--- config.mk ---
export PLATFORM = ihp-sg13g2
export DESIGN_NAME = pipe_ctrl_flat
export DESIGN_NICKNAME = d
export VERILOG_FILES = /design/src/rtl/pipe_ctrl_pkg.sv /design/src/rtl/pipe_ctrl_if.sv /design/src/rtl/pipe_ctrl_hazard_detect.sv /design/src/rtl/pipe_ctrl.sv /design/src/flat_wrapper.sv
export SDC_FILE = /design/constraint.sdc
export NUM_CORES = 1
export LEC_CHECK = 0
export BUFFER_PORTS_ARGS = -buffer_cell sg13g2_buf_2
export CELL_PAD_IN_SITES_DETAIL_PLACEMENT = 1
export CELL_PAD_IN_SITES_GLOBAL_PLACEMENT = 1
export CORE_MARGIN = 25
export CORE_UTILIZATION = 36
export DETAILED_ROUTE_END_ITERATION = 8
export PLACE_DENSITY_LB_ADDON = 0.05
export SLEW_MARGIN = 40
export SYNTH_ARGS = -nofsm -noshare
export SYNTH_HDL_FRONTEND = slang
export SYNTH_HIERARCHICAL = 1
export SYNTH_SLANG_ARGS = --single-unit
--- constraint.sdc ---
create_clock -name clk -period 1.6 [get_ports clk]
set_clock_uncertainty 0.15 [all_clocks]
set_input_delay 0.32 -clock clk [delete_from_list [all_inputs] [get_ports clk]]
set_output_delay 0.32 -clock clk [all_outputs]
set_load 0.01 [all_outputs]
--- src/rtl/pipe_ctrl_pkg.sv ---
// -----------------------------------------------------------------------------
// pipe_ctrl_pkg
// Shared definitions for the pipeline stall/flush controller:
//   - register-index and memory-response-code widths
//   - memory response codes (OK / WAIT / ERR)
//   - controller state encodings (HOLD / RUN / MEM_WAIT / FAULT)
//   - helper that classifies a raw response code
// -----------------------------------------------------------------------------
package pipe_ctrl_pkg;

    localparam int REG_IDX_W  = 5;
    localparam int MEM_CODE_W = 2;
    localparam int PC_STATE_W = 2;

    // Memory response codes. Encoding 2'd3 is unused and is treated as WAIT.
    localparam logic [MEM_CODE_W-1:0] MEM_CODE_OK   = 2'd0;
    localparam logic [MEM_CODE_W-1:0] MEM_CODE_WAIT = 2'd1;
    localparam logic [MEM_CODE_W-1:0] MEM_CODE_ERR  = 2'd2;

    typedef enum logic [PC_STATE_W-1:0] {
        PC_HOLD     = 2'd0,
        PC_RUN      = 2'd1,
        PC_MEM_WAIT = 2'd2,
        PC_FAULT    = 2'd3
    } pc_state_e;

    typedef enum logic [1:0] {
        MEM_CLS_OK,
        MEM_CLS_WAIT,
        MEM_CLS_ERR
    } mem_cls_e;

    // Any code that is neither OK nor ERR behaves as WAIT, so a garbled
    // response stalls (and eventually times out) rather than releasing.
    function automatic mem_cls_e mem_classify(input logic [MEM_CODE_W-1:0] code);
        mem_cls_e cls;
        case (code)
            MEM_CODE_OK:  cls = MEM_CLS_OK;
            MEM_CODE_ERR: cls = MEM_CLS_ERR;
            default:      cls = MEM_CLS_WAIT;
        endcase
        return cls;
    endfunction

endpackage

--- src/rtl/pipe_ctrl_if.sv ---
// -----------------------------------------------------------------------------
// pipe_ctrl_if
// Bundle between the pipeline stages and the stall/flush controller.
//   Hazard inputs : i_id_rs1, i_id_rs2, i_id_rs_used, i_ex_dest_reg,
//                   i_ex_is_load, i_branch, i_mem_req, i_mem_res_code
//   Control out   : o_stall[N_STAGES], o_clr[N_STAGES], o_fault, o_state
// Modports:
//   master - pipeline side: drives hazard info, receives stall/clr
//   slave  - controller side: receives hazard info, drives stall/clr
// -----------------------------------------------------------------------------
interface pipe_ctrl_if #(
    parameter int N_STAGES = 5
);
    import pipe_ctrl_pkg::*;

    logic [REG_IDX_W-1:0]  i_id_rs1;
    logic [REG_IDX_W-1:0]  i_id_rs2;
    logic [1:0]            i_id_rs_used;
    logic [REG_IDX_W-1:0]  i_ex_dest_reg;
    logic                  i_ex_is_load;
    logic                  i_branch;
    logic                  i_mem_req;
    logic [MEM_CODE_W-1:0] i_mem_res_code;
    logic [N_STAGES-1:0]   o_stall;
    logic [N_STAGES-1:0]   o_clr;
    logic                  o_fault;
    logic [PC_STATE_W-1:0] o_state;

    modport master (
        output i_id_rs1, i_id_rs2, i_id_rs_used, i_ex_dest_reg,
               i_ex_is_load, i_branch, i_mem_req, i_mem_res_code,
        input  o_stall, o_clr, o_fault, o_state
    );

    modport slave (
        input  i_id_rs1, i_id_rs2, i_id_rs_used, i_ex_dest_reg,
               i_ex_is_load, i_branch, i_mem_req, i_mem_res_code,
        output o_stall, o_clr, o_fault, o_state
    );

endinterface

--- src/rtl/pipe_ctrl_hazard_detect.sv ---
// -----------------------------------------------------------------------------
// hazard_detect
// Combinational load-use compare. Flags a hazard when the instruction in EX
// is a load writing a non-zero register that the ID instruction reads.
// Ports:
//   i_id_rs1, i_id_rs2 : source registers of the ID instruction
//   i_id_rs_used       : bit0 = rs1 read, bit1 = rs2 read
//   i_ex_dest_reg      : destination register of the EX instruction
//   i_ex_is_load       : EX instruction is a load
//   o_hazard           : load-use interlock required this cycle
// -----------------------------------------------------------------------------
module hazard_detect
    import pipe_ctrl_pkg::*;
(
    input  logic [REG_IDX_W-1:0] i_id_rs1,
    input  logic [REG_IDX_W-1:0] i_id_rs2,
    input  logic [1:0]           i_id_rs_used,
    input  logic [REG_IDX_W-1:0] i_ex_dest_reg,
    input  logic                 i_ex_is_load,
    output logic                 o_hazard
);

    logic dest_live;
    logic rs1_hit;
    logic rs2_hit;

    // x0 is hardwired to zero, so a load targeting it never creates a dependency.
    assign dest_live = i_ex_is_load && (i_ex_dest_reg != '0);
    assign rs1_hit   = i_id_rs_used[0] && (i_id_rs1 == i_ex_dest_reg);
    assign rs2_hit   = i_id_rs_used[1] && (i_id_rs2 == i_ex_dest_reg);
    assign o_hazard  = dest_live && (rs1_hit || rs2_hit);

endmodule

--- src/rtl/pipe_ctrl.sv ---
// -----------------------------------------------------------------------------
// pipe_ctrl
// Central stall/flush controller for an N-stage in-order pipeline.
// Handles reset hold-off, load-use interlock, taken-branch flush and
// memory-wait stalls, with a watchdog on memory waits that parks the
// controller in a sticky FAULT state.
// Outputs are Mealy: they depend on the registered state and the current
// inputs, and take effect at the next clk edge.
// Ports:
//   clk      : clock
//   aresetn  : asynchronous active-low reset
//   i_resetn : synchronous active-low soft reset
//   bus      : pipe_ctrl_if.slave (hazard inputs, stall/clr/fault/state outputs)
// -----------------------------------------------------------------------------
module pipe_ctrl
    import pipe_ctrl_pkg::*;
#(
    parameter int N_STAGES    = 5,
    parameter int EX_IDX      = 2,
    parameter int ME_IDX      = 3,   // EX_IDX < ME_IDX < N_STAGES-1
    parameter int RST_HOLD    = 2,   // >= 1
    parameter int MEM_TIMEOUT = 16   // >= 1
) (
    input  logic        clk,
    input  logic        aresetn,
    input  logic        i_resetn,
    pipe_ctrl_if.slave  bus
);

    localparam int HOLD_W = $clog2(RST_HOLD + 1);
    localparam int TMR_W  = $clog2(MEM_TIMEOUT + 1);
    localparam logic [HOLD_W-1:0] HOLD_RELOAD = HOLD_W'(RST_HOLD - 1);
    localparam logic [TMR_W-1:0]  TMR_RELOAD  = TMR_W'(MEM_TIMEOUT - 1);

    pc_state_e           state_q, state_d;
    logic [HOLD_W-1:0]   hold_cnt_q, hold_cnt_d;
    logic [TMR_W-1:0]    timer_q, timer_d;

    logic [N_STAGES-1:0] stall;
    logic [N_STAGES-1:0] clr;
    logic                load_use;
    mem_cls_e            mem_cls;

    // Per-action stage masks.
    logic [N_STAGES-1:0] wait_stall_mask;  // freeze FE..ME while memory is busy
    logic [N_STAGES-1:0] wait_clr_mask;    // bubble into the stage after ME
    logic [N_STAGES-1:0] br_clr_mask;      // flush stages between FE and EX
    logic [N_STAGES-1:0] lu_stall_mask;    // freeze FE..ID for one cycle
    logic [N_STAGES-1:0] lu_clr_mask;      // bubble into EX

    for (genvar gi = 0; gi < N_STAGES; gi++) begin : g_mask
        assign wait_stall_mask[gi] = (gi <= ME_IDX);
        assign wait_clr_mask[gi]   = (gi == ME_IDX + 1);
        // FE redirects itself on a taken branch, so stage 0 is left alone.
        assign br_clr_mask[gi]     = (gi >= 1) && (gi < EX_IDX);
        assign lu_stall_mask[gi]   = (gi < EX_IDX);
        assign lu_clr_mask[gi]     = (gi == EX_IDX);
    end

    hazard_detect u_hazard_detect (
        .i_id_rs1      (bus.i_id_rs1),
        .i_id_rs2      (bus.i_id_rs2),
        .i_id_rs_used  (bus.i_id_rs_used),
        .i_ex_dest_reg (bus.i_ex_dest_reg),
        .i_ex_is_load  (bus.i_ex_is_load),
        .o_hazard      (load_use)
    );

    assign mem_cls = mem_classify(bus.i_mem_res_code);

    always_comb begin
        state_d    = state_q;
        hold_cnt_d = hold_cnt_q;
        timer_d    = timer_q;
        stall      = '0;
        clr        = '0;

        if (!i_resetn) begin
            state_d    = PC_HOLD;
            hold_cnt_d = HOLD_RELOAD;
            timer_d    = '0;
            clr        = '1;
        end else begin
            case (state_q)
                PC_HOLD: begin
                    // Hazard inputs are meaningless while the pipe is being flushed.
                    clr = '1;
                    if (hold_cnt_q == '0) begin
                        state_d = PC_RUN;
                    end else begin
                        hold_cnt_d = hold_cnt_q - HOLD_W'(1);
                    end
                end

                PC_RUN: begin
                    if (bus.i_mem_req && (mem_cls == MEM_CLS_ERR)) begin
                        // Freeze everything on the way into FAULT.
                        state_d = PC_FAULT;
                        stall   = '1;
                    end else if (bus.i_mem_req && (mem_cls == MEM_CLS_WAIT)) begin
                        stall   = wait_stall_mask;
                        clr     = wait_clr_mask;
                        state_d = PC_MEM_WAIT;
                        timer_d = TMR_RELOAD;
                    end else if (bus.i_branch) begin
                        // Also covers a simultaneous load-use: the dependent
                        // instruction is flushed, so no stall is needed.
                        clr = br_clr_mask;
                    end else if (load_use) begin
                        stall = lu_stall_mask;
                        clr   = lu_clr_mask;
                    end
                end

                PC_MEM_WAIT: begin
                    // EX is frozen here; branch/load-use re-present after release.
                    if (!bus.i_mem_req || (mem_cls == MEM_CLS_OK)) begin
                        state_d = PC_RUN;
                        timer_d = '0;
                    end else if ((mem_cls == MEM_CLS_ERR) || (timer_q == '0)) begin
                        state_d = PC_FAULT;
                        stall   = '1;
                    end else begin
                        stall   = wait_stall_mask;
                        clr     = wait_clr_mask;
                        timer_d = timer_q - TMR_W'(1);
                    end
                end

                PC_FAULT: begin
                    stall = '1;
                end

                default: begin
                    state_d = PC_HOLD;
                    clr     = '1;
                end
            endcase
        end
    end

    always_ff @(posedge clk or negedge aresetn) begin
        if (!aresetn) begin
            state_q    <= PC_HOLD;
            hold_cnt_q <= HOLD_RELOAD;
            timer_q    <= '0;
        end else begin
            state_q    <= state_d;
            hold_cnt_q <= hold_cnt_d;
            timer_q    <= timer_d;
        end
    end

    assign bus.o_stall = stall;
    assign bus.o_clr   = clr;
    assign bus.o_fault = (state_q == PC_FAULT);
    assign bus.o_state = state_q;

endmodule

--- src/flat_wrapper.sv ---
// flat-port wrapper written by rule: the top's interface ports become plain ports
module pipe_ctrl_flat import pipe_ctrl_pkg::*;
#(
    parameter int N_STAGES    = 5,
    parameter int EX_IDX      = 2,
    parameter int ME_IDX      = 3,                                  
    parameter int RST_HOLD    = 2,          
    parameter int MEM_TIMEOUT = 16          
)
  (clk, aresetn, i_resetn, bus_i_id_rs1, bus_i_id_rs2, bus_i_id_rs_used, bus_i_ex_dest_reg, bus_i_ex_is_load, bus_i_branch, bus_i_mem_req, bus_i_mem_res_code, bus_o_stall, bus_o_clr, bus_o_fault, bus_o_state);
  pipe_ctrl_if #(.N_STAGES(N_STAGES)) bus_i ();
  input  logic clk;
  input  logic aresetn;
  input  logic i_resetn;
  input wire logic [$bits(bus_i.i_id_rs1)-1:0] bus_i_id_rs1;
  input wire logic [$bits(bus_i.i_id_rs2)-1:0] bus_i_id_rs2;
  input wire logic [$bits(bus_i.i_id_rs_used)-1:0] bus_i_id_rs_used;
  input wire logic [$bits(bus_i.i_ex_dest_reg)-1:0] bus_i_ex_dest_reg;
  input wire logic [$bits(bus_i.i_ex_is_load)-1:0] bus_i_ex_is_load;
  input wire logic [$bits(bus_i.i_branch)-1:0] bus_i_branch;
  input wire logic [$bits(bus_i.i_mem_req)-1:0] bus_i_mem_req;
  input wire logic [$bits(bus_i.i_mem_res_code)-1:0] bus_i_mem_res_code;
  output wire logic [$bits(bus_i.o_stall)-1:0] bus_o_stall;
  output wire logic [$bits(bus_i.o_clr)-1:0] bus_o_clr;
  output wire logic [$bits(bus_i.o_fault)-1:0] bus_o_fault;
  output wire logic [$bits(bus_i.o_state)-1:0] bus_o_state;
  assign bus_i.i_id_rs1 = bus_i_id_rs1;
  assign bus_i.i_id_rs2 = bus_i_id_rs2;
  assign bus_i.i_id_rs_used = bus_i_id_rs_used;
  assign bus_i.i_ex_dest_reg = bus_i_ex_dest_reg;
  assign bus_i.i_ex_is_load = bus_i_ex_is_load;
  assign bus_i.i_branch = bus_i_branch;
  assign bus_i.i_mem_req = bus_i_mem_req;
  assign bus_i.i_mem_res_code = bus_i_mem_res_code;
  assign bus_o_stall = bus_i.o_stall;
  assign bus_o_clr = bus_i.o_clr;
  assign bus_o_fault = bus_i.o_fault;
  assign bus_o_state = bus_i.o_state;
  pipe_ctrl #(.N_STAGES(N_STAGES), .EX_IDX(EX_IDX), .ME_IDX(ME_IDX), .RST_HOLD(RST_HOLD), .MEM_TIMEOUT(MEM_TIMEOUT)) u_core (.clk(clk), .aresetn(aresetn), .i_resetn(i_resetn), .bus(bus_i));
endmodule
# Word level (Yosys, flattened, before mapping)

Cells that the tools add are included.

Add/subtract/negate cells: 2
Eq/ne operators: 18
Muxes and demuxes: 33
Reductions and logical operators: 19

Operator list:

| cell                  | count |
|---|---|
| $mux W5               | 17 |
| $pmux W5 S3           | 2 |
| $mux W2               | 10 |
| $eq A5 B5 Y1          | 2 |
| $pmux W5 S2           | 1 |
| $eq A2 B2 Y1 const B  | 4 |
| $logic_not A2 Y1      | 4 |
| $ne A4 B2 Y1 const B  | 2 |
| $reduce_and A4 Y1     | 2 |
| $logic_and A1 B1 Y1   | 6 |
| $ne A3 B2 Y1 const B  | 2 |
| $pmux W2 S3           | 1 |
| $logic_not A5 Y1      | 1 |
| $reduce_bool A5 Y1    | 1 |
| $sub A5 B1 Y5 const B | 1 |
| $eq A2 B1 Y1 const B  | 2 |
| $ne A4 B1 Y1 const B  | 1 |
| $ne A4 B3 Y1 const B  | 1 |
| $pmux W2 S2           | 1 |
| $logic_or A1 B1 Y1    | 3 |
| $mux W3               | 1 |
| $ne A3 B1 Y1 const B  | 1 |
| $ne A3 B3 Y1 const B  | 1 |
| $ne A2 B1 Y1 const B  | 1 |
| 4 further kinds       | 4 |

Register bits after elaboration: 9
Bits of input ports: 25
Output and inout bits: 13
Logic and storage cells: 75

# Logic depth before layout (Yosys ltp)

Gate-level depths: netlist of run 1.

Depth after elaboration: 10
Depth in mapped cells: 7
Gate-level depth less buffers: 7

# By module

The synthesis of run 1 kept the hierarchy.

Modules (own cells, without submodules):

| module        | times used | cells an instance | area an instance (um^2) | seq. area each (um^2) |
|---|---|---|---|---|
| pipe_ctrl     | 1          | 90                | 1,235.6                 | 440.9 |
| hazard_detect | 1          | 17                | 239.5                   | 0.0 |

# Worst setup path before layout of run 1

Ideal clock, no wire load.

Kind: input-to-output
Start point: in bus_i_ex_dest_reg[3]
End point: out bus_o_stall[1]
Arrival time: 1.112 ns
Data required time: 1.130 ns
Setup slack: 0.018 ns
Stages: 7
Buffers on the path: 1
Cells stage by stage: xor2_1 nor4_2 nand3_1 a21oi_1 a21oi_1 nor3_1 buf_1

Word-level cells in the longest chain between the ends: 10
Elaborated cells between the ends (all ways): 14
Classes of those cells: eq/ne (2); mux (6); reduce/logical (6)

RTL lines:

| item                                   | line                                                         | text |
|---|---|---|
| start: declaration                     | flat_wrapper.sv:18                                           | `input wire logic [$bits(bus_i.i_ex_dest_reg)-1:0] bus_i_ex_dest_reg;` |
| $eq A5 B5 Y1 (on tied branches)        | pipe_ctrl_hazard_detect.sv:29, pipe_ctrl_hazard_detect.sv:30 |  |
| $logic_and A1 B1 Y1 (on tied branches) | pipe_ctrl_hazard_detect.sv:29, pipe_ctrl_hazard_detect.sv:30 |  |
| $logic_or A1 B1 Y1                     | pipe_ctrl_hazard_detect.sv:31                                | `assign o_hazard = dest_live && (rs1_hit \|\| rs2_hit);` |
| $logic_and A1 B1 Y1 (*)                | pipe_ctrl_hazard_detect.sv:31                                |  |
| net u_core.load_use                    | pipe_ctrl.sv:41                                              | `logic load_use;` |
| $mux W2 (*)                            | pipe_ctrl.sv:109                                             | `end else if (load_use) begin` |
| $mux W5 (*)                            | pipe_ctrl.sv:105                                             | `end else if (bus.i_branch) begin` |
| $mux W5 (*)                            | pipe_ctrl.sv:100                                             | `end else if (bus.i_mem_req && (mem_cls == MEM_CLS_WAIT)) begin` |
| $mux W5 (*)                            | pipe_ctrl.sv:96                                              | `if (bus.i_mem_req && (mem_cls == MEM_CLS_ERR)) begin` |
| $pmux W5 S3 (*)                        | pipe_ctrl.sv:84                                              | `case (state_q)` |
| $mux W5 (*)                            | pipe_ctrl.sv:78                                              | `if (!i_resetn) begin` |
| end: declaration                       | flat_wrapper.sv:23                                           | `output wire logic [$bits(bus_i.o_stall)-1:0] bus_o_stall;` |

Mark *: on every way through the listed nets, which the timed path passes. The rest lies on a longest branch.

# Worst setup path after layout of run 1

Start point: in bus_i_id_rs1[4]
End point: out bus_o_clr[2]

Word-level cells in the longest chain between the ends: 10

RTL lines:

| item                | line                          | text |
|---|---|---|
| start: declaration  | flat_wrapper.sv:15            | `input wire logic [$bits(bus_i.i_id_rs1)-1:0] bus_i_id_rs1;` |
| $eq A5 B5 Y1        | pipe_ctrl_hazard_detect.sv:29 | `assign rs1_hit = i_id_rs_used[0] && (i_id_rs1 == i_ex_dest_reg);` |
| $logic_and A1 B1 Y1 | pipe_ctrl_hazard_detect.sv:29 |  |
| $logic_or A1 B1 Y1  | pipe_ctrl_hazard_detect.sv:31 |  |
| $logic_and A1 B1 Y1 | pipe_ctrl_hazard_detect.sv:31 |  |
| net u_core.load_use | pipe_ctrl.sv:41               |  |
| $mux W3             | pipe_ctrl.sv:109              |  |
| $mux W5             | pipe_ctrl.sv:105              |  |
| $mux W5             | pipe_ctrl.sv:100              |  |
| $mux W5             | pipe_ctrl.sv:96               |  |
| $pmux W5 S3         | pipe_ctrl.sv:84               |  |
| $mux W5             | pipe_ctrl.sv:78               |  |
| end: declaration    | flat_wrapper.sv:24            | `output wire logic [$bits(bus_i.o_clr)-1:0] bus_o_clr;` |

The timed path passes the listed nets, and every way through them passes these cells.

==> results of run 1 <==
==> cell usage after synthesis, types with 2 or more instances <==
| cell | number | area (um^2) |
|---|---|---|
| nor3_1 | 3 | 27.22 |
| or2_1 | 3 | 27.22 |
| a21oi_2 | 2 | 29.03 |
| and2_1 | 2 | 18.14 |
| nor4_2 | 2 | 43.55 |
| nor2b_1 | 3 | 27.22 |
| nand2_1 | 5 | 36.29 |
| dfrbpq_1 | 9 | 440.9 |
| nand3b_1 | 3 | 38.10 |
| xnor2_1 | 2 | 29.03 |
| nor2_2 | 2 | 21.77 |
| nand2b_1 | 2 | 18.14 |
| or3_1 | 2 | 25.40 |
| buf_1 | 3 | 21.77 |
| a21oi_1 | 11 | 99.79 |
| buf_4 | 3 | 43.55 |
| nor4_1 | 5 | 54.43 |
| nand3_1 | 3 | 27.22 |
| a221oi_1 | 5 | 72.58 |
| inv_1 | 10 | 54.43 |
| xor2_1 | 8 | 116.1 |
| o21ai_1 | 9 | 81.65 |
| nor2_1 | 4 | 29.03 |
| mux2_1 | 3 | 54.43 |
==> state kept, by name, summed over array words and instances (netlist names) <==
| name | flops |
|---|---|
| u_core/timer_q | 5 |
| u_core/bus.o_state | 2 |
| u_core/hold_cnt_q | 2 |
==> worst max-delay path by stage <==
stage                               from             end  slack (ns)
floorplan           bus_i_ex_dest_reg[3]  bus_o_stall[1]        0.02
global placement    bus_i_ex_dest_reg[3]    bus_o_clr[2]       -0.10
detailed placement  bus_i_ex_dest_reg[3]    bus_o_clr[2]       -0.12
CTS                 bus_i_ex_dest_reg[3]    bus_o_clr[2]       -0.08
global route             bus_i_id_rs2[2]    bus_o_clr[2]       -0.13
finish                   bus_i_id_rs1[4]    bus_o_clr[2]       -0.06
==> worst max-delay path, delay by kind of cell <==
family	cells	cell delay (ns)
buf+inv	3	0.18
compound gates	1	0.11
simple gates	4	0.46
xor+xnor	1	0.11
==> power groups by stage <==
stage	Sequential, mW	Clock (mW)	Combinational [mW]
finish	0.345	0.0910	0.176
global route	0.348	0.104	0.196
CTS	0.345	0.0931	0.174
detailed placement	0.350	0	0.166
global placement	0.350	0	0.163
floorplan	0.347	0	0.103
==> kinds of logic after synthesis <==
logic type	count (synthesis)	share of synthesized area [%]
buf+inv	16	8.118
mux	3	3.690
compound gates	29	20.79
simple gates	40	27.68
xor+xnor	10	9.840
flops	9	29.89
==> metal layers <==
layer	vias up	wire length [um]	part of all wire, %
Metal5	-	0	0
Metal4	0	6	0.15
Metal3	4	2156	54
Metal2	393	1825	46
Metal1	474	-	-
==> stage by stage <==
stage / hold slack, ns / area, um^2 / TNS [ns] / setup WS [ns]
floorplan: 0.1088 / 1475 / 0 / 0.01813
global placement: 0.1253 / 1811 / -0.2502 / -0.1013
detailed placement: 0.1352 / 1811 / -0.3044 / -0.1201
CTS: 0.1513 / 1920 / -0.1338 / -0.08218
global route: 0.1568 / 1949 / -0.3808 / -0.1339
finish: 0.1483 / 1949 / -0.1115 / -0.06018
==> layout make-up <==
type                            instances  area (um^2)
Clock buffer                            3        27.22
Inverter                               10        56.25
Multi-Input combinational cell         82        938.0
Fill cell                             294         1883
Timing Repair Buffer                   46        480.8
Clock inverter                          1        5.443
Sequential cell                         9        440.9
==> what timing repair did <==
| item | in CTS | in global routing |
|---|---|---|
| pin swaps | 9 | 5 |
| setup endpoints to repair | 3 | 3 |
| gates resized for setup | 7 | 2 |
==> metrics.txt, run 1 <==
pins over their fanout limit=0; clock network power share=14.9%; static leakage=110.0 nW; worst skew pair latency=0.16 ns; vias in the first global route=998; worst-path cell chain=buf_2 > xor2_1 > nor4_2 > nand3_1 > a21oi_2 > inv_2 > nor4_2 > or2_1 > buf_2; Layout area overhead=32.10%; First-pass DRT Iterations=4; power share of the sequential group=a little under three fifths; Synth cell types=27; FF-to-FF Start=u_core/bus.o_state[1]; ys flop type=dfrbpq_1; most common cell after layout, fill and taps aside=buf_2; Die W=114.0 um; Metal2 GRT Util=9.301%; Fmax=602.3 MHz; CP peak stage delay=0.14 ns; 1st-iter DRT viols=43; tap cell count=0; Core Box Area=0.003832 mm^2; Routed WL=3.987 mm; # rows=16; placed cell count=between 100 and 150; Die Ht=114.0 um; Routed Antenna Nets=0; # Post-CTS Setup Buffers=0; Comb pwr share=28.7%; Avg WL per Cell=26.40 um; critical path class=input port to primary output; Setup-failing EPs final=3; most frequent cells in the layout=buf_2 (36), inv_1 (10), a21oi_1 (10); number of port buffers=37; internal power consumption=0.4550 mW; worst r2r dst=u_core/timer_q[3]; Slew Limit Fails=0; diodes inserted=0; share of cells above drive strength 1=33.11%; sequential area share after synthesis=29.89%; Sw Ratio=25.59%; Final Hold Violating Endpoints=0; first-pass GRT wire length=6.285 mm; cell depth of the worst flop-to-flop path=5; Metal3 Track Usage GR=under 10%; run status=finished, violations left; hold crit path type=flop to flop; crit path max-delay cell type=nor4_2; DRC violations left=0; setup slack, reg-to-reg=0.30 ns; clock sinks=9; Hold EP=u_core/timer_q[4]; CP arrival=1.19 ns; Required @ worst endpoint=roughly 1.1 ns; Worst Setup Slack, final=-0.06018 ns; YS warnings=5; Synth Net Count=between 100 and 150; Cell Area, Synth=0.001475 mm^2; Root Buffer=buf_2; RSZ-0062 raised after global routing=true; Congestion Overflow GR=0; CTS Hold Bufs=0; Critical Path Sink Type=primary output; Tot Pwr=0.6116 mW; PwrDens=313.9 mW/mm^2; initial antenna violation count=0; Net Sw Power=0.1565 mW; final core utilization=about half; CP Launch Type=input port; Hold Crit Depth=1; Final HPWL DP=3.461 mm; Num CTS Buffers=3; # IOs=38; Worst slew margin=around 89%; CTS tree=built; CTS clk-pin slew, worst paths=about 0.060 ns; GR Util All Layers=4.486%; Initial Util=38.49%; full die area=0.01300 mm^2; syn avg cell area=13.79 um^2; Tcrit/Tclk final=103.8%; CP max FO=2; #FFs+latches synth=9; failing checks=setup timing; nets=177; Clock Path Buffers=2; H-tree lvl count=1; routability cong.=0.5722; Worst-Margin Slew=~0.27 ns; min-delay src=u_core/timer_q[4]; Metal4 usage=0%; min Tclk post-route=1.660 ns; final cell count without fillers=approximately 150; Via Count=871; max-cap violation count=0; largest net degree at the start of global routing=9; cells after synthesis=107; most used routing layer=Metal2; VDD IR max=~1800 uV; via density per instance=between 5 and 6
(Power assumes the default switching activity.)
==> run 2: changes to the inputs <==
--- a/config.mk
+++ b/config.mk
@@ -8,9 +8,9 @@
 export BUFFER_PORTS_ARGS = -buffer_cell sg13g2_buf_2
 export CELL_PAD_IN_SITES_DETAIL_PLACEMENT = 1
 export CELL_PAD_IN_SITES_GLOBAL_PLACEMENT = 1
-export CORE_MARGIN = 25
-export CORE_UTILIZATION = 36
+export CORE_AREA = 22 22 85 88
 export DETAILED_ROUTE_END_ITERATION = 8
+export DIE_AREA = 0 0 107 110
 export PLACE_DENSITY_LB_ADDON = 0.05
 export SLEW_MARGIN = 40
 export SYNTH_ARGS = -nofsm -noshare
==> constraint.sdc (replaced) <==
create_clock -name clk -period 2 [get_ports clk]
set_clock_uncertainty 0.15 [all_clocks]
set_input_delay 0.4 -clock clk [delete_from_list [all_inputs] [get_ports clk]]
set_output_delay 0.4 -clock clk [all_outputs]
set_load 0.01 [all_outputs]
==> run 2 against run 1 <==
Effect of this change:
- the run now ends clean
- global-route usage is 0.37 points higher
- utilization is 5.5 points lower
- register-to-register slack better by 0.31 ns
- wire length stayed put
- sequential share of layout area is 1.5 points higher
- first-iteration DRC count is 7.0% lower
- flip-flop and latch count stayed put
- critical endpoint unchanged
- largest cell class unchanged
- highest routed layer unchanged
==> metrics.txt, run 2 (synthesized netlist as in run 1, its figures left out) <==
Routed WL=around 4 mm; FF-to-FF Start=u_core/bus.o_state[1]; largest net degree at the start of global routing=9; Worst-Margin Slew=0.2608 ns; Core Box Area=0.004041 mm^2; # Post-CTS Setup Buffers=0; CTS clk-pin slew, worst paths=0.07 ns; CP peak stage delay=0.16 ns; initial antenna violation count=0; min Tclk post-route=1.867 ns; tap cell count=0; Die Ht=110 um; # IOs=38; routability cong.=0.5308; run status=finished clean; vias in the first global route=963; min-delay src=u_core/timer_q[4]; most common cell after layout, fill and taps aside=buf_2; CTS tree=built; final cell count without fillers=147; number of port buffers=37; most frequent cells in the layout=buf_2 (40), inv_1 (11), a21oi_1 (10); H-tree lvl count=1; Num CTS Buffers=3; VDD IR max=between 2000 and 2500 uV; placed cell count=between 100 and 150; Die W=107 um; Filler Cell Count=322; worst skew pair latency=0.17 ns; 1st-iter DRT viols=40; Routed Antenna Nets=0; CP Launch Type=input port; hold crit path type=flop to flop; crit path max-delay cell type=nor4_2; final core utilization=a little under half; First-pass DRT Iterations=4; static leakage=129.6 nW; CTS Hold Bufs=0; pins over their fanout limit=0; PwrDens=~270 mW/mm^2; Hold WS=0.1512 ns; GR Util All Layers=4.852%; Layout area overhead=24.11%; CTS-repair resized insts=0; Tcrit/Tclk final=93.33%; Avg WL per Cell=~27 um; via density per instance=6.224; Required @ worst endpoint=about 1.5 ns; CP arrival=1.32 ns; Final Hold Violating Endpoints=0; Tot Pwr=about 0.49 mW; Clock Path Buffers=2; Setup-failing EPs final=0; max reg flops=5; Congestion Overflow GR=0; DRC violations left=0; diodes inserted=0; # rows=17; clock sinks=9; critical path class=input port to primary output; Biggest register=u_core/timer_q; worst-path cell chain=buf_2 > xor2_1 > nor4_2 > nand3_1 > a21oi_2 > inv_1 > nor4_2 > or2_1 > buf_2; Root Buffer=buf_2; Final HPWL DP=between 3 and 4 mm; Via Count=915; Worst Setup Slack, final=0.1333 ns; Worst Setup SP=bus_i_ex_dest_reg[3]; full die area=~0.012 mm^2; Initial Util=36.51%; Setup WS pre-CTS=0.1131 ns; Worst slew margin=89.60%; nets=173; CP max FO=3; Critical Path Sink Type=primary output; Slew Limit Fails=0; Fmax=between 500 and 600 MHz; share of cells above drive strength 1=between 30% and 40%; max-cap violation count=0; first-pass GRT wire length=~6.1 mm
==> run 2: final cells by class <==
class                           instances  area [um^2]  share of cell area (%)
Timing Repair Buffer                   42        372.0                   20.32
Clock buffer                            3        27.22                   1.487
Sequential cell                         9        440.9                   24.08
Inverter                               10        54.43                   2.973
Multi-Input combinational cell         82        930.8                   50.84
Clock inverter                          1        5.443                  0.2973
==> run 2: worst paths after layout <==
path / cells after the start / slack [ns] / to
max in group asynchronous: 2 / 1.17 / u_core/timer_q[0]
hold reg to reg: 1 / 0.15 / u_core/timer_q[4]
setup / recovery: 9 / 0.13 / bus_o_clr[2]
hold / removal: 1 / 0.15 / u_core/timer_q[4]
min in group asynchronous: 1 / 0.30 / u_core/bus.o_state[1]
setup reg to reg: 5 / 0.61 / u_core/timer_q[3]
==> run 2: worst max-delay path, delay by kind of cell <==
kind                      cells  cell delay, ns
and+or+nand+nor               4            0.49
buffers and inverters         3            0.21
xor gates and xnor gates      1            0.11
AOI/OAI and AO/OA             1            0.10
==> run 2: per-layer routing <==
layer	track usage (%)	vias up	wire [um]
Metal2	11.89	444	2173
Metal4	0	0	24
Metal5	0	-	0
Metal3	7.930	6	1788
Metal1	-	465	-
==> run 2: report_power, final <==
| part | switching, mW | internal [mW] |
|---|---|---|
| registers | 0.0122 | 0.263 |
| clock network | 0.0438 | 0.0314 |
| logic | 0.0738 | 0.0609 |
==> run 2: through the flow <==
stage                TNS [ns]  instance area [um^2]
global placement            0                  1782
finish                      0                  1831
floorplan                   0                  1475
global route        -0.002033                  1831
CTS                         0                  1814
detailed placement          0                  1782
==> run 3: changes to the inputs <==
--- a/config.mk
+++ b/config.mk
@@ -8,9 +8,9 @@
 export BUFFER_PORTS_ARGS = -buffer_cell sg13g2_buf_2
 export CELL_PAD_IN_SITES_DETAIL_PLACEMENT = 1
 export CELL_PAD_IN_SITES_GLOBAL_PLACEMENT = 1
-export CORE_AREA = 22 22 85 88
+export CORE_MARGIN = 22
+export CORE_UTILIZATION = 30
 export DETAILED_ROUTE_END_ITERATION = 8
-export DIE_AREA = 0 0 107 110
 export PLACE_DENSITY_LB_ADDON = 0.05
 export SLEW_MARGIN = 40
 export SYNTH_ARGS = -nofsm -noshare
==> run 3 against run 2 <==
Effect of this change:
- register-to-register slack improved by 0.04 ns
- worst hold slack got worse by 0.0090 ns
- design area decreased by 0.40%
- total power increased by 4.0%
- via count decreased by 7.3%
- critical path depth unchanged
- first-iteration DRC count increased by 2.5%
- die area increased by 11%
- setup slack got worse by 0.0024 ns
- cell count decreased by 0.68%
- sequential share of layout area increased by 0.096 points
==> metrics.txt, run 3 (synthesized netlist as in run 1, its figures left out) <==
Required @ worst endpoint=about 1.5 ns; Initial Util=31.15%; Congestion Overflow GR=0; H-tree lvl count=1; critical path's most frequent cell=buf_2; vias in the first global route=948; Worst-Margin Slew=0.2736 ns; Critical Path Sink Type=primary output; Layout area overhead=23.62%; most frequent cells in the layout=buf_2 (37), inv_1 (11), a21oi_1 (11); # rows=18; static leakage=172.9 nW; CP peak stage delay=0.15 ns; CP Launch Type=input port; min Tclk post-route=about 1.9 ns; pins over their fanout limit=0; # Post-CTS Setup Buffers=0; Via Count=848; CTS tree=built; PwrDens=276.8 mW/mm^2; placed cell count=around 140; largest net degree at the start of global routing=9; Fmax=535.0 MHz; Worst Setup Slack, final=0.1309 ns; final core utilization=38.51%; Hold WS=0.1422 ns; routability cong.=0.5245; DRC violations left=0; Setup-failing EPs final=0; CP max FO=3; Die Ht=114.1 um; CTS clk-pin slew, worst paths=around 0.04 ns; Tcrit/Tclk final=93.46%; cell depth of the worst flop-to-flop path=5; Setup WS pre-CTS=0.09756 ns; Die W=between 100 and 150 um; hold crit path type=flop to flop; First-pass DRT Iterations=3; worst-path cell chain=buf_2 > xor2_1 > nor4_2 > nand3_1 > a21oi_1 > inv_1 > nor4_1 > or2_1 > buf_2; Core Box Area=approximately 0.0047 mm^2; most common cell after layout, fill and taps aside=buf_2; Slew Limit Fails=0; tap cell count=0; number of port buffers=37; first-pass GRT wire length=between 6 and 7 mm; clock sinks=9; Routed WL=3.957 mm; Setup TNS=0 ns; Final HPWL DP=between 3 and 4 mm; Worst slew margin=between 80% and 90%; Clock Path Buffers=2; VDD IR max=1079 uV; Num CTS Buffers=3; Root Buffer=buf_4; 1st-iter DRT viols=a little over 40; Avg WL per Cell=27.10 um; run status=finished clean; RSZ-0062 raised after global routing=false; Routed Antenna Nets=0; max reg flops=5; worst skew pair latency=between 0.15 and 0.2 ns; max-cap violation count=0; nets=172; CTS Hold Bufs=0; initial antenna violation count=0; # IOs=38; Hold Crit Depth=1; crit path max-delay cell type=nor4_2; full die area=0.01302 mm^2; critical path class=input port to primary output; final cell count without fillers=about 150; via density per instance=slightly below 6; CTS-repair resized insts=0; Filler Cell Count=378; share of cells above drive strength 1=between 30% and 40%; CP arrival=1.32 ns; GR Util All Layers=4.455%; Biggest register=u_core/timer_q; Final Hold Violating Endpoints=0; diodes inserted=0
==> run 3: stage by stage <==
stage | power [mW] | cell area (um^2)
final | 0.5048 | 1823
after global routing | 0.5312 | 1823
after CTS | 0.5097 | 1823
after detailed placement | 0.4119 | 1774
after global placement | 0.4100 | 1774
after floorplan | 0.3595 | 1475
==> run 3: where the power goes <==
| group | internal, mW | switching (mW) |
|---|---|---|
| Combinational | 0.0605 | 0.0707 |
| Sequential | 0.265 | 0.0118 |
| Clock | 0.0564 | 0.0405 |
| Total | 0.382 | 0.123 |
==> run 3: worst max-delay path: cells and delay by family <==
kind | cells | cell delay (ns)
and+or+nand+nor | 4 | 0.49
xor gates and xnor gates | 1 | 0.11
AOI/OAI and AO/OA | 1 | 0.11
buffers and inverters | 3 | 0.21
==> run 3: area by class of cell <==
cell class / instances / area, um^2 / share of cell area (%)
multi-input combinational: 82 / 914.5 / 50.15
sequential: 9 / 440.9 / 24.18
timing repair buffer: 41 / 364.7 / 20.00
inverter: 10 / 54.43 / 2.985
clock buffer: 3 / 43.55 / 2.388
clock inverter: 1 / 5.443 / 0.2985
==> run 3: worst paths after layout <==
check / from / end / slack [ns]
max: bus_i_ex_dest_reg[2] / bus_o_clr[2] / 0.13
min: u_core/timer_q[4] / u_core/timer_q[4] / 0.14
max reg2reg: u_core/bus.o_state[1] / u_core/timer_q[2] / 0.65
min reg2reg: u_core/timer_q[4] / u_core/timer_q[4] / 0.14
max in group asynchronous: aresetn / u_core/bus.o_state[1] / 1.16
min in group asynchronous: aresetn / u_core/timer_q[0] / 0.24
==> run 3: layer usage <==
layer,up-vias,wire [um],GRT usage [%]
Metal5,-,0,0
Metal4,0,0,0
Metal3,0,1565,6.275
Metal2,383,2392,12.38
Metal1,465,-,-
